--- src/rtl/adu_seq_pkg.sv ---
// Shared definitions for the adu sequencer: state encoding, requester IDs
// and default widths.
package adu_seq_pkg;

    localparam int AW_DEF = 16;
    localparam int DW_DEF = 8;

    localparam int REQ_PC = 0;
    localparam int REQ_DP = 1;

    typedef enum logic [2:0] {
        ST_IDLE = 3'd0,
        ST_LOAD = 3'd1,
        ST_B0   = 3'd2,
        ST_B1   = 3'd3,
        ST_DONE = 3'd4
    } state_e;

endpackage

--- src/rtl/adu_seq_rr_arb2.sv ---
// Two-way round-robin arbiter: the pointer names the requester that wins
// when both request at once.
module rr_arb2 (
    input  logic [1:0] req,
    input  logic       ptr,
    input  logic       enable,
    output logic [1:0] gnt
);

    always_comb begin
        gnt = 2'b00;
        if (enable) begin
            if (req == 2'b11) begin
                gnt = ptr ? 2'b10 : 2'b01;
            end else begin
                gnt = req;
            end
        end
    end

endmodule

--- src/rtl/adu_seq.sv ---
// Sequencer for the shared 16-bit address unit: arbitrates two requesters
// and steps the adu through load, first byte, second byte and completion.
module adu_seq
    import adu_seq_pkg::*;
#(
    parameter int AW       = AW_DEF,
    parameter int DW       = DW_DEF,
    parameter bit HI_FIRST = 1'b0
) (
    input  logic          clk,
    input  logic          rst,
    input  logic [1:0]    req,
    input  logic [AW-1:0] addr0,
    input  logic [AW-1:0] addr1,
    output logic [1:0]    gnt,
    output logic [1:0]    done,
    output logic          busy,
    input  logic          bus_rdy,
    output logic          byte_vld,
    output logic [AW-1:0] adu_a,
    output logic          adu_we,
    output logic          adu_rl,
    output logic          adu_rh,
    output logic          adu_oe
);

    if (AW != 2 * DW) begin : g_width_check
        $error("adu_seq: AW must be exactly twice DW");
    end

    state_e        state_q, state_d;
    logic [1:0]    gnt_q, gnt_d;
    logic [AW-1:0] a_q, a_d;
    logic          ptr_q, ptr_d;
    logic [1:0]    arb_gnt;
    logic          in_b0, in_b1;

    rr_arb2 u_arb (
        .req    (req),
        .ptr    (ptr_q),
        .enable (state_q == ST_IDLE),
        .gnt    (arb_gnt)
    );

    always_ff @(posedge clk or posedge rst) begin
        if (rst) begin
            state_q <= ST_IDLE;
            gnt_q   <= 2'b00;
            a_q     <= '0;
            ptr_q   <= 1'b0;
        end else begin
            state_q <= state_d;
            gnt_q   <= gnt_d;
            a_q     <= a_d;
            ptr_q   <= ptr_d;
        end
    end

    // The address and grant are captured only on the IDLE edge, so requesters
    // may drop req or change their address freely once granted.
    always_comb begin
        state_d = state_q;
        gnt_d   = gnt_q;
        a_d     = a_q;
        ptr_d   = ptr_q;
        unique case (state_q)
            ST_IDLE: begin
                if (|req) begin
                    gnt_d   = arb_gnt;
                    a_d     = arb_gnt[REQ_DP] ? addr1 : addr0;
                    state_d = ST_LOAD;
                end
            end
            ST_LOAD: state_d = ST_B0;
            ST_B0: begin
                if (bus_rdy) state_d = ST_B1;
            end
            ST_B1: begin
                if (bus_rdy) state_d = ST_DONE;
            end
            ST_DONE: begin
                ptr_d   = gnt_q[REQ_PC] ? 1'(REQ_DP) : 1'(REQ_PC);
                gnt_d   = 2'b00;
                state_d = ST_IDLE;
            end
            default: begin
                gnt_d   = 2'b00;
                state_d = ST_IDLE;
            end
        endcase
    end

    // Every adu control is a pure decode of registered state, so neither req
    // nor bus_rdy has a combinational path to the adu.
    always_comb begin
        in_b0    = (state_q == ST_B0);
        in_b1    = (state_q == ST_B1);
        busy     = (state_q != ST_IDLE);
        gnt      = gnt_q;
        done     = (state_q == ST_DONE) ? gnt_q : 2'b00;
        adu_a    = a_q;
        adu_we   = (state_q == ST_LOAD);
        adu_oe   = in_b0 | in_b1;
        byte_vld = in_b0 | in_b1;
        adu_rl   = HI_FIRST ? in_b1 : in_b0;
        adu_rh   = HI_FIRST ? in_b0 : in_b1;
    end

endmodule

--- config.mk ---
export PLATFORM = asap7
export DESIGN_NAME = adu_seq
export DESIGN_NICKNAME = d
export VERILOG_FILES = /design/src/rtl/adu_seq_pkg.sv /design/src/rtl/adu_seq_rr_arb2.sv /design/src/rtl/adu_seq.sv
export SDC_FILE = /design/constraint.sdc
export NUM_CORES = 1
export LEC_CHECK = 0
export BUFFER_PORTS_ARGS = -buffer_cell BUFx2_ASAP7_75t_R
export CORE_ASPECT_RATIO = 2
export CORE_MARGIN = 2.5
export CORE_UTILIZATION = 51
export CORNER = BC
export CTS_CLUSTER_DIAMETER = 15
export DETAILED_ROUTE_END_ITERATION = 16
export PLACE_DENSITY = 0.92
export SKIP_LAST_GASP = 1
export SYNTH_ARGS = -nofsm -noshare
export SYNTH_HDL_FRONTEND = slang
export SYNTH_SLANG_ARGS = --single-unit
--- constraint.sdc ---
# times in ps, capacitances in fF
create_clock -name clk -period 420 [get_ports clk]
set_clock_uncertainty 20 [all_clocks]
set_input_delay 84 -clock clk [delete_from_list [all_inputs] [get_ports clk]]
set_output_delay 84 -clock clk [all_outputs]
set_load 2 [all_outputs]
==> summary.md, run 1 <==
| Metric | Value |
|---|---|
| H-tree Lvls | `1` |
| Slew headroom | `about three fifths` |
| Crit share post-route | `~77%` |
| Most frequent cells in the layout | `BUFx2 (65), OA31x2 (32), INVx1 (23), DFFASRHQNx1 (22), TIEHIx1 (22)` |
| WS Path Type | `reg -> out` |
| Sink Count | `22` |
| Ant. Diodes | `0` |
| GR Util All Layers | `~4.7%` |
| Die H | `between 10 and 15 um` |
| Final-report hold violation count | `0` |
| Fmax | `just over 3000 MHz` |
| Crit. Startpoint | `state_q[2]` |
| Worst reg2reg path depth | `3` |
| Clk Latency, worst-skew pair | `35 ps` |
| Crit-path max FO | `36` |
| Worst R2R End | `adu_a[1]` |
| HPWL after DPL | `490 um` |
| Synth cell types | `25` |
| Sequential area share after synthesis | `34.4%` |
| Final max-slew violation count | `0` |
| Area Growth Syn to Fin | `23.0%` |
| Largest net degree at the start of global routing | `37` |
| Share of layout cells above drive strength 1 | `just under 50%` |
| CP top delay family | `simple AND/OR/NAND/NOR gates` |
| DR iter-0 viols | `between 40 and 50` |
| Total CTS buffers | `3` |
| RD Place Congestion | `0.565` |
| Synth warnings | `1` |
| Synth Cell Area | `roughly 24 um2` |
| Die width | `just under 10 um` |
| Critical Path, Cell by Cell | `AND3x2 -> INVx8 -> BUFx2` |
| CTS-repair resized insts | `0` |
| Slowest cell on crit path | `AND3x2` |
| Starting Density | `53.5%` |
| Count of input and output buffers | `62` |
| Worst setup path end | `busy` |
| Area of the core | `between 40 and 50 um2` |
| Crit start category | `flop` |
| Hold Path Class | `reg -> reg` |
| RSZ-0062 raised after global routing | `no` |
| Die area | `around 150 um2` |
| Final setup fails | `0` |
| CP Capture Type | `output port` |
| Root Buffer | `BUFx2` |
| First-pass GRT wire length | `approximately 870 um` |
| Most common cell after layout, fill and taps aside | `BUFx2` |
| Pleak | `about 12 nW` |
| Worst vdd ir | `roughly 0.005 V` |
| Synthesized area per cell | `0.160 um2` |
| GRT Residual Overflow | `0` |
| Minimum clock period | `325 ps` |
| DRC Markers | `0` |
| Critical path depth | `3` |
| DRT antenna net count | `0` |
| Row cnt | `35` |
| Crit path largest cell delay | `slightly below 70 ps` |
| R2R setup slack | `around 170 ps` |
| Inst Count DP | `290` |
| Pre-antenna DRT Iters | `3` |
| Worst EP required | `~320 ps` |
| Mapped Cells | `between 150 and 200` |
| Buffers & Inverters on Critical Path | `2` |
| Final worst slack | `94.6 ps` |
| Outcome | `finished clean` |
| IO Pins | `63` |
| Nets@finish | `between 200 and 300` |
| Clock transition at path regs | `26 ps` |
| Longest Clk Path Bufs | `2` |
| Slew @ Worst Pin | `133 ps` |
| Via-per-instance ratio | `5.72` |
| Setup bufs post-CTS | `0` |
| Final non-filler cell total | `roughly 290` |
| Reg-to-Reg Start | `state_q[2]` |
| Power Dens Cells | `between 15,000 and 20,000 nW/um2` |
| Synthesized flop and latch total | `22` |
| Post-Place Worst Slack | `139 ps` |
| WL final | `561 um` |
| Wire per inst | `1.91 um` |
| Setup TNS | `0 ps` |
| Max-cap violations | `0` |
| Worst EP arrival | `about 220 ps` |
| Cts hold-fix bufs | `0` |
| Vias in the first global route | `1,723` |
| CTS tree | `built` |
| Detailed-route via count | `roughly 1.7k` |
## power by group
| group | leakage, nW | switching (W) | internal (W) |
|---|---|---|---|
| clock | 0.130 | 0.0000222 | 0.00000981 |
| combinational | 9.40 | 0.000166 | 0.000161 |
| sequential | 2.64 | 0.0000226 | 0.000139 |
## stage by stage
stage | hold WS, ps | cell area (um2) | total power (W) | utilization (%)
floorplan | 21.7 | 25.2 | 0.000464 | -
global placement | 22.9 | 29.6 | 0.000490 | 65.3
detailed placement | 24.0 | 29.6 | 0.000495 | 65.3
CTS | 24.3 | 29.9 | 0.000525 | 65.7
global route | 27.0 | 29.9 | 0.000543 | 65.7
finish | 24.1 | 29.9 | 0.000521 | 65.7
## cell type report
class | instances | area [um2]
multi-input combinational | 89 | 12.6
timing repair buffer | 62 | 4.52
inverter | 25 | 1.21
sequential | 22 | 8.34
tap | 70 | 2.04
tie | 22 | 0.962
fill | 241 | 15.6
clock buffer | 3 | 0.219
## worst reg2reg max path: cells and delay by family (launching register included)
family	cells	stage delay, ps
AOI/OAI and AO/OA	1	38
DFF	1	64
and+or+nand+nor	2	117
## cell families (layout without fill, tap and decap cells)
family	Yosys count	in the layout	synth area share (%)
flip-flops	22	22	34.4
buffers and inverters	40	90	13.7
AO/OA/AOI/OAI	55	55	37.9
AND/OR/NAND/NOR	33	33	13.2
XOR/XNOR	1	1	0.661
other	1	22	0.180
## synthesized netlist by cell type
cell	count	area share, %
BUFx2	7	2.1
AOI21x1	2	0.96
AND4x1	17	7.1
NAND2x1	4	1.4
DFFASRHQNx1	22	34
AND3x2	1	0.42
AO32x1	1	0.48
AND2x2	3	1.1
OR2x2	2	0.72
NAND2x2	1	0.60
OA211x2	1	0.48
AO21x1	17	6.1
INVx1	23	4.1
AO33x2	1	0.60
INVx2	1	0.24
XNOR2x2	1	0.66
BUFx4f	1	0.48
NOR2x1	2	0.72
TIEHIx1	1	0.18
OA21x2	1	0.42
AND3x1	3	1.1
OA31x2	32	29
INVx8	1	0.60
BUFx12f	4	4.3
BUFx6f	3	1.8
## how the worst min path moves through the flow
stage,start,to,depth (start not counted)
2_1_floorplan,ptr_q,ptr_q,1
3_3_place_gp,ptr_q,ptr_q,1
3_5_place_dp,ptr_q,ptr_q,1
4_1_cts,ptr_q,ptr_q,1
5_1_grt,ptr_q,ptr_q,1
6_report,ptr_q,ptr_q,1
## flip-flops by register name, indices dropped and copies added, names as in the netlist
| register | count |
|---|---|
| adu_a | 16 |
| state_q | 3 |
| gnt | 2 |
| ptr_q | 1 |
## layer usage
metal | global-route usage, % | up-vias | part of all wire [%] | wire (um)
M7 | 0 | - | 0 | 0
M5 | 3.54 | 0 | 13 | 73
M1 | - | 666 | - | -
M3 | 9.76 | 113 | 48 | 267
M2 | 6.27 | 852 | 24 | 135
M6 | 0 | 0 | 0 | 0
M4 | 3.58 | 44 | 15 | 84
Power figures use the tool's default switching activity.
==> run 2: changes to the inputs <==
--- a/config.mk
+++ b/config.mk
@@ -5,6 +5,7 @@
 export SDC_FILE = /design/constraint.sdc
 export NUM_CORES = 1
 export LEC_CHECK = 0
+export ABC_AREA = 1
 export BUFFER_PORTS_ARGS = -buffer_cell BUFx2_ASAP7_75t_R
 export CORE_ASPECT_RATIO = 2
 export CORE_MARGIN = 2.5
==> constraint.sdc (replaced) <==
# times in ps, capacitances in fF
create_clock -name clk -period 300 [get_ports clk]
set_clock_uncertainty 20 [all_clocks]
set_input_delay 60 -clock clk [delete_from_list [all_inputs] [get_ports clk]]
set_output_delay 60 -clock clk [all_outputs]
set_load 2 [all_outputs]
==> run 2 against run 1 <==
Non-clock buffer count increased by 5. Clock-buffer cell count unchanged. Global-route usage decreased by 0.19 points. Hold slack got worse by 6.1 ps. Sequential share of layout area decreased by 0.73 points. Flip-flop and latch count unchanged. Sequential power increased by 38%. Area after synthesis decreased by 2.8%. Via count increased by 3.6%. Synthesized cell count increased by 21%. Largest power group unchanged. Die area decreased by 1.6%.
==> summary.md, run 2 <==
| Metric | Value |
|---|---|
| Outcome | `finished clean` |
| Final non-filler cell total | `between 300 and 400` |
| Slowest cell on crit path | `DFFASRHQNx1` |
| Ant. Diodes | `0` |
| Synthesized flop and latch total | `22` |
| First-pass GRT wire length | `between 800 and 900 um` |
| Worst EP required | `220 ps` |
| Pleak | `~12 nW` |
| Synth Flop Type | `DFFASRHQNx1` |
| Most frequent cells in the layout | `BUFx2 (65), OAI21x1 (53), INVx1 (42), DFFASRHQNx1 (22), TIEHIx1 (22)` |
| Count of input and output buffers | `62` |
| Worst vdd ir | `about 0.0085 V` |
| CTS tree | `built` |
| Critical path depth | `4` |
| Largest net degree at the start of global routing | `35` |
| Top-area cell type share of the netlist area | `about a third` |
| Synth cell types | `17` |
| Row cnt | `34` |
| CP top delay family | `flip-flops` |
| Placed Instance Area | `between 30 and 40 um2` |
| DR iter-0 viols | `between 50 and 60` |
| Async S/R FF share, synth | `between 90% and 100%` |
| Area Growth Syn to Fin | `29.9%` |
| Synth warnings | `1` |
| Fmax | `around 3900 MHz` |
| Clk Latency, worst-skew pair | `around 34 ps` |
| Root Buffer | `BUFx2` |
| Detailed-route via count | `between 1.5k and 2k` |
| Longest Clk Path Bufs | `2` |
| DRC Markers | `0` |
| Die H | `about 15 um` |
| Inst Count DP | `~330` |
| Vias in the first global route | `approximately 1.8k` |
| Dominant cells by area after synthesis | `DFFASRHQNx1 (35%), OAI21x1 (26%), NOR3x1 (11%)` |
| Setup TNS | `0 ps` |
| Die width | `between 9 and 10 um` |
| Max-cap violations | `0` |
| R2R setup slack | `89 ps` |
| Setup bufs post-CTS | `0` |
| Critical Path, Cell by Cell | `NAND2x1 -> OR2x2 -> NOR2x1 -> BUFx2` |
| Slew headroom | `around 57%` |
| Synth Cell Area | `around 24 um2` |
| Hold Path Origin | `bus_rdy` |
| Final max-slew violation count | `0` |
| DRT antenna net count | `0` |
| Minimum clock period | `~260 ps` |
| Clock transition at path regs | `25 ps` |
| Die area | `between 100 and 150 um2` |
| Worst reg2reg path depth | `4` |
| Slew @ Worst Pin | `137 ps` |
| Sink Count | `22` |
| Crit path largest cell delay | `69 ps` |
| Total Power | `around 0.00075 W` |
| CTS-repair resized insts | `0` |
| WL final | `around 530 um` |
| HPWL after DPL | `roughly 470 um` |
| Final setup fails | `0` |
| Crit start category | `flop` |
| Hold Path Class | `in -> reg` |
| Most common cell after layout, fill and taps aside | `BUFx2` |
| GRT Residual Overflow | `0` |
| Crit share post-route | `86.0%` |
| Post-route cell area | `roughly 31 um2` |
| Pre-antenna DRT Iters | `3` |
| Total CTS buffers | `3` |
| Wire per inst | `between 1.5 and 2 um` |
| Power Dens Cells | `around 25,000 nW/um2` |
| Crit-path max FO | `7` |
| Synthesized area per cell | `around 0.13 um2` |
| Worst setup path end | `done[0]` |
| Reg-to-Reg Start | `state_q[2]` |
| Mapped Cells | `~180` |
| Buffers & Inverters on Critical Path | `1` |
| GR Util All Layers | `4.50%` |
| Number of flip-flops in the largest register | `16` |
| WS Path Type | `reg -> out` |
| Nets@finish | `300` |
| Sequential area share after synthesis | `35.3%` |
| Worst R2R End | `adu_a[8]` |
| H-tree Lvls | `1` |
| Share of layout cells above drive strength 1 | `28.4%` |
| Crit. Startpoint | `state_q[1]` |
| Core Util, Final | `between 70 and 80%` |
| RD Place Congestion | `roughly 0.47` |
| Most common library cells after synthesis | `OAI21x1 (53), INVx1 (42), DFFASRHQNx1 (22)` |
| Starting Density | `a little over half` |
| RSZ-0062 raised after global routing | `no` |
| Via-per-instance ratio | `approximately 5.3` |
| Cts hold-fix bufs | `0` |
| Final-report hold violation count | `0` |
| IO Pins | `63` |
| Yosys top cell by area | `DFFASRHQNx1` |
| Most common cell in the synthesized netlist | `OAI21x1` |
| Worst EP arrival | `around 180 ps` |
| Area of the core | `~44 um2` |
| CP Capture Type | `output port` |
## run 2: cell count changes in the layout (fill, tap and decap cells not counted), sizes merged, moves of 2 or more
cell / previous run / this run
OAI21: 0 / 53
OA31: 32 / 0
INV: 25 / 42
AND4: 17 / 1
NOR3: 0 / 16
AO21: 17 / 2
NAND2: 5 / 19
NOR2: 2 / 8
BUF: 65 / 70
AND2: 3 / 0
AND3: 4 / 2
AOI21: 2 / 0
## run 2: worst min path at each step
| stage | endpoint | slack, ps | cells past startpoint |
|---|---|---|---|
| final | state_q[2] | 18 | 2 |
| after global routing | state_q[2] | 17 | 2 |
| after CTS | state_q[2] | 17 | 2 |
| after detailed placement | gnt[1] | 22 | 1 |
| after global placement | gnt[1] | 22 | 1 |
| after floorplan | gnt[1] | 20 | 1 |
## run 2: cells by family (layout without fill, tap and decap cells)
| group | count (synthesis) | after routing | synth area share [%] |
|---|---|---|---|
| AO/OA/AOI/OAI | 56 | 56 | 27.5 |
| AND/OR/NAND/NOR | 49 | 49 | 24.6 |
| other | 1 | 22 | 0.185 |
| buffers and inverters | 56 | 112 | 12.4 |
| flip-flops | 22 | 22 | 35.3 |
## run 2: area by class of cell
| type | count | area, um2 |
|---|---|---|
| Timing Repair Buffer | 67 | 5.02 |
| Sequential cell | 22 | 8.34 |
| Tie cell | 22 | 0.962 |
| Tap cell | 68 | 1.98 |
| Multi-Input combinational cell | 105 | 12.3 |
| Fill cell | 254 | 13.0 |
| Inverter | 42 | 1.84 |
| Clock buffer | 3 | 0.219 |
## run 2: worst register-to-register path, stage delays in order (launching register included)
cell and delay [ps]:
DFFASRHQNx1 70, NAND3x2 31, BUFx3 40, NOR3x1 25, OAI21x1 13
## run 2: through the flow
stage / hold WS [ps] / setup slack (ps)
6_report: 17.9 / 42.0
4_1_cts: 17.0 / 40.4
2_1_floorplan: 20.1 / 110
5_1_grt: 17.3 / 36.1
3_3_place_gp: 21.9 / 84.0
3_5_place_dp: 21.8 / 82.0
## run 2: report_power, final
group	switching (W)	internal (W)	leakage, nW
clock	0.0000315	0.0000137	0.130
sequential	0.0000362	0.000186	2.51
combinational	0.000313	0.000172	9.62
## run 2: layer usage
layer  vias up  track usage (%)  routed length (um)
M7           -                0                   0
M6           0                0                   0
M5           2             3.11                  58
M4          39             2.05                  54
M3          93             9.62                 269
M2         895             7.13                 151
M1         706                -                   -
==> run 3: changes to the inputs <==
--- a/config.mk
+++ b/config.mk
@@ -9,7 +9,7 @@
 export BUFFER_PORTS_ARGS = -buffer_cell BUFx2_ASAP7_75t_R
 export CORE_ASPECT_RATIO = 2
 export CORE_MARGIN = 2.5
-export CORE_UTILIZATION = 51
+export CORE_UTILIZATION = 50
 export CORNER = BC
 export CTS_CLUSTER_DIAMETER = 15
 export DETAILED_ROUTE_END_ITERATION = 16
@@ -17,4 +17,6 @@
 export SKIP_LAST_GASP = 1
 export SYNTH_ARGS = -nofsm -noshare
 export SYNTH_HDL_FRONTEND = slang
+export SYNTH_HIERARCHICAL = 1
+export SYNTH_MINIMUM_KEEP_SIZE = 0
 export SYNTH_SLANG_ARGS = --single-unit
==> run 3 against run 2 <==
Clock power is essentially flat. Die area down 4.7%. Hold slack got worse by 1.3 ps. Flip-flop and latch count unchanged. Synthesized cell count shrank 12%. Combinational power decreased by 14%. Cell count down 7.0%. Area after synthesis is 9.9% lower. Critical endpoint is now adu_a[15]. Largest power group unchanged.
==> summary.md, run 3 <==
| Metric | Value |
|---|---|
| Yosys top cell by area | `DFFASRHQNx1` |
| Clock transition at path regs | `26 ps` |
| Worst reg2reg path depth | `7` |
| Dominant cells by area after synthesis | `DFFASRHQNx1 (39%), OAI21x1 (12%), NAND2x1 (10%)` |
| Crit path largest cell delay | `around 69 ps` |
| Worst EP required | `around 300 ps` |
| Fmax | `3750 MHz` |
| Hold Path End | `adu_a[5]` |
| Wire per inst | `1.67 um` |
| Sink Count | `22` |
| Synth cell types | `23` |
| WS Path Type | `reg -> reg` |
| Most Frequent Cell on Critical Path | `NOR2x2` |
| Root Buffer | `BUFx2` |
| Synth Flop Type | `DFFASRHQNx1` |
| Fillers | `between 200 and 250` |
| Slew @ Worst Pin | `approximately 140 ps` |
| DR WL M3 | `250 um` |
| Synthesized flop and latch total | `22` |
| Routed wl M4 | `approximately 67 um` |
| Critical path depth | `7` |
| Crit start category | `flop` |
| Top-area cell type share of the netlist area | `39.2%` |
| Reg-to-Reg Start | `state_q[2]` |
| Cts hold-fix bufs | `0` |
| Share of layout cells above drive strength 1 | `around two fifths` |
| H-tree Lvls | `1` |
| Final-report hold violation count | `0` |
| Placed Instance Area | `around 28 um2` |
| GR Util All Layers | `approximately 4.6%` |
| Die H | `between 10 and 15 um` |
| Buffers & Inverters on Critical Path | `1` |
| Most common library cells after synthesis | `NAND2x1 (25), INVx1 (24), DFFASRHQNx1 (22)` |
| RSZ-0062 raised after global routing | `no` |
| Setup TNS | `0 ps` |
| Final setup fails | `0` |
| Power Dens Cells | `about 24,000 nW/um2` |
| CP Capture Type | `flop` |
| CTS tree | `built` |
| Die area | `137 um2` |
| Mapped Cells | `162` |
| Longest Clk Path Bufs | `2` |
| Worst vdd ir | `about 0.011 V` |
| Critical Path, Cell by Cell | `NAND2x2 -> NOR2x2 -> NAND2x1 -> NOR2x2 -> INVx2 -> AOI21x1 -> OAI21x1` |
| Minimum clock period | `267 ps` |
| RD Place Congestion | `~0.50` |
| Pre-antenna DRT Iters | `3` |
| Most frequent cells in the layout | `BUFx2 (65), NAND2x1 (25), INVx1 (24), DFFASRHQNx1 (22), TIEHIx1 (22)` |
| DRT antenna net count | `0` |
| DR iter-0 viols | `32` |
| Total CTS buffers | `3` |
| Wl on M2 | `around 140 um` |
| Largest net degree at the start of global routing | `23` |
| Worst EP arrival | `268 ps` |
| Detailed-route via count | `between 1.5k and 2k` |
| Slowest cell on crit path | `DFFASRHQNx1` |
| Nets@finish | `about 280` |
| Slew headroom | `about 57%` |
| Worst R2R End | `adu_a[15]` |
| Post-route cell area | `between 20 and 30 um2` |
| Async S/R FF share, synth | `between 90% and 100%` |
| Crit-path max FO | `17` |
| Final max-slew violation count | `0` |
| Cell depth of the worst hold path | `3` |
| Synthesized area per cell | `between 0.1 and 0.15 um2` |
| Most common cell after layout, fill and taps aside | `BUFx2` |
| Ant. Diodes | `0` |
| Clk Latency, worst-skew pair | `~35 ps` |
| Area Growth Syn to Fin | `31.8%` |
| Sequential area share after synthesis | `39.2%` |
| Count of input and output buffers | `62` |
| Area of the core | `approximately 40 um2` |
| Pleak | `12.9 nW` |
| DRC Markers | `0` |
| Synth Cell Area | `21.3 um2` |
| IO Pins | `63` |
| WL final | `approximately 500 um` |
| Setup bufs post-CTS | `0` |
| CP top delay family | `simple AND/OR/NAND/NOR gates` |
| Via-per-instance ratio | `5.10` |
| Hold Path Origin | `addr0[5]` |
| Number of flip-flops in the largest register | `16` |
| CTS-repair resized insts | `0` |
| Row cnt | `33` |
| Vias in the first global route | `about 1.7k` |
| Most common cell in the synthesized netlist | `NAND2x1` |
| Crit share post-route | `between 80% and 90%` |
| Die width | `between 9 and 10 um` |
| Starting Density | `roughly 53%` |
| GRT Residual Overflow | `0` |
| Synth warnings | `33` |
| Outcome | `finished clean` |
| HPWL after DPL | `approximately 460 um` |
| Final hold slack | `roughly 17 ps` |
| R2R setup slack | `roughly 33 ps` |
| First-pass GRT wire length | `about 800 um` |
| Max-cap violations | `0` |
| Hold Path Class | `in -> reg` |
-- run 3: worst reg2reg max path: stages, from the launching register on --
cell         delay (ps)
DFFASRHQNx1          69
NAND2x2              27
NOR2x2               19
NAND2x1              17
NOR2x2               24
INVx2                47
AOI21x1              19
OAI21x1              12
-- run 3: through the flow --
stage | worst slack [ps] | power [W] | std cells | util [%]
2_1_floorplan | 57.9 | 0.000544 | 183 | -
3_3_place_gp | 40.5 | 0.000623 | 303 | 68.8
3_5_place_dp | 35.6 | 0.000629 | 303 | 68.8
4_1_cts | 33.9 | 0.000673 | 306 | 69.3
5_1_grt | 23.8 | 0.000695 | 306 | 69.3
6_report | 33.1 | 0.000665 | 306 | 69.3
-- run 3: where the power goes --
group          switching, W  leakage [nW]  total (W)  internal (W)
logic              0.000260          10.3   0.000417      0.000158
clock network     0.0000315         0.130  0.0000453     0.0000137
registers         0.0000270          2.46   0.000202      0.000175
total              0.000318          12.9   0.000665      0.000347
-- run 3: per-layer routing --
layer  up-vias  share of wire [%]  global-route usage [%]
M1         632                  -                       -
M2         801                 28                    7.08
M3          91                 49                    9.50
M4          36                 13                    3.29
M5           0                9.6                    2.69
M6           0                  0                       0
M7           -                  0                       0
-- run 3: how the worst max path moves through the flow --
stage,startpoint,end
floorplan,state_q[2],adu_a[0]
global placement,state_q[2],gnt[1]
detailed placement,state_q[2],gnt[1]
CTS,state_q[2],adu_a[15]
global route,state_q[2],gnt[1]
finish,state_q[2],adu_a[15]
-- run 3: kinds of logic after synthesis --
group	Yosys count	synth area share (%)
AOI/OAI and AO/OA	40	21.8
buffers and inverters	37	10.8
DFF	22	39.2
other	1	0.206
and+or+nand+nor	62	28.0
-- run 3: final cells by class --
| type | count | area [um2] | share of cell area (%) |
|---|---|---|---|
| tie cells | 22 | 0.962 | 3.43 |
| repair buffers | 64 | 4.75 | 17.0 |
| flip-flops and latches | 22 | 8.34 | 29.8 |
| inverters | 27 | 1.24 | 4.42 |
| multi-input cells | 102 | 10.6 | 37.8 |
| clock buffers | 3 | 0.219 | 0.780 |
| well taps | 66 | 1.92 | 6.87 |
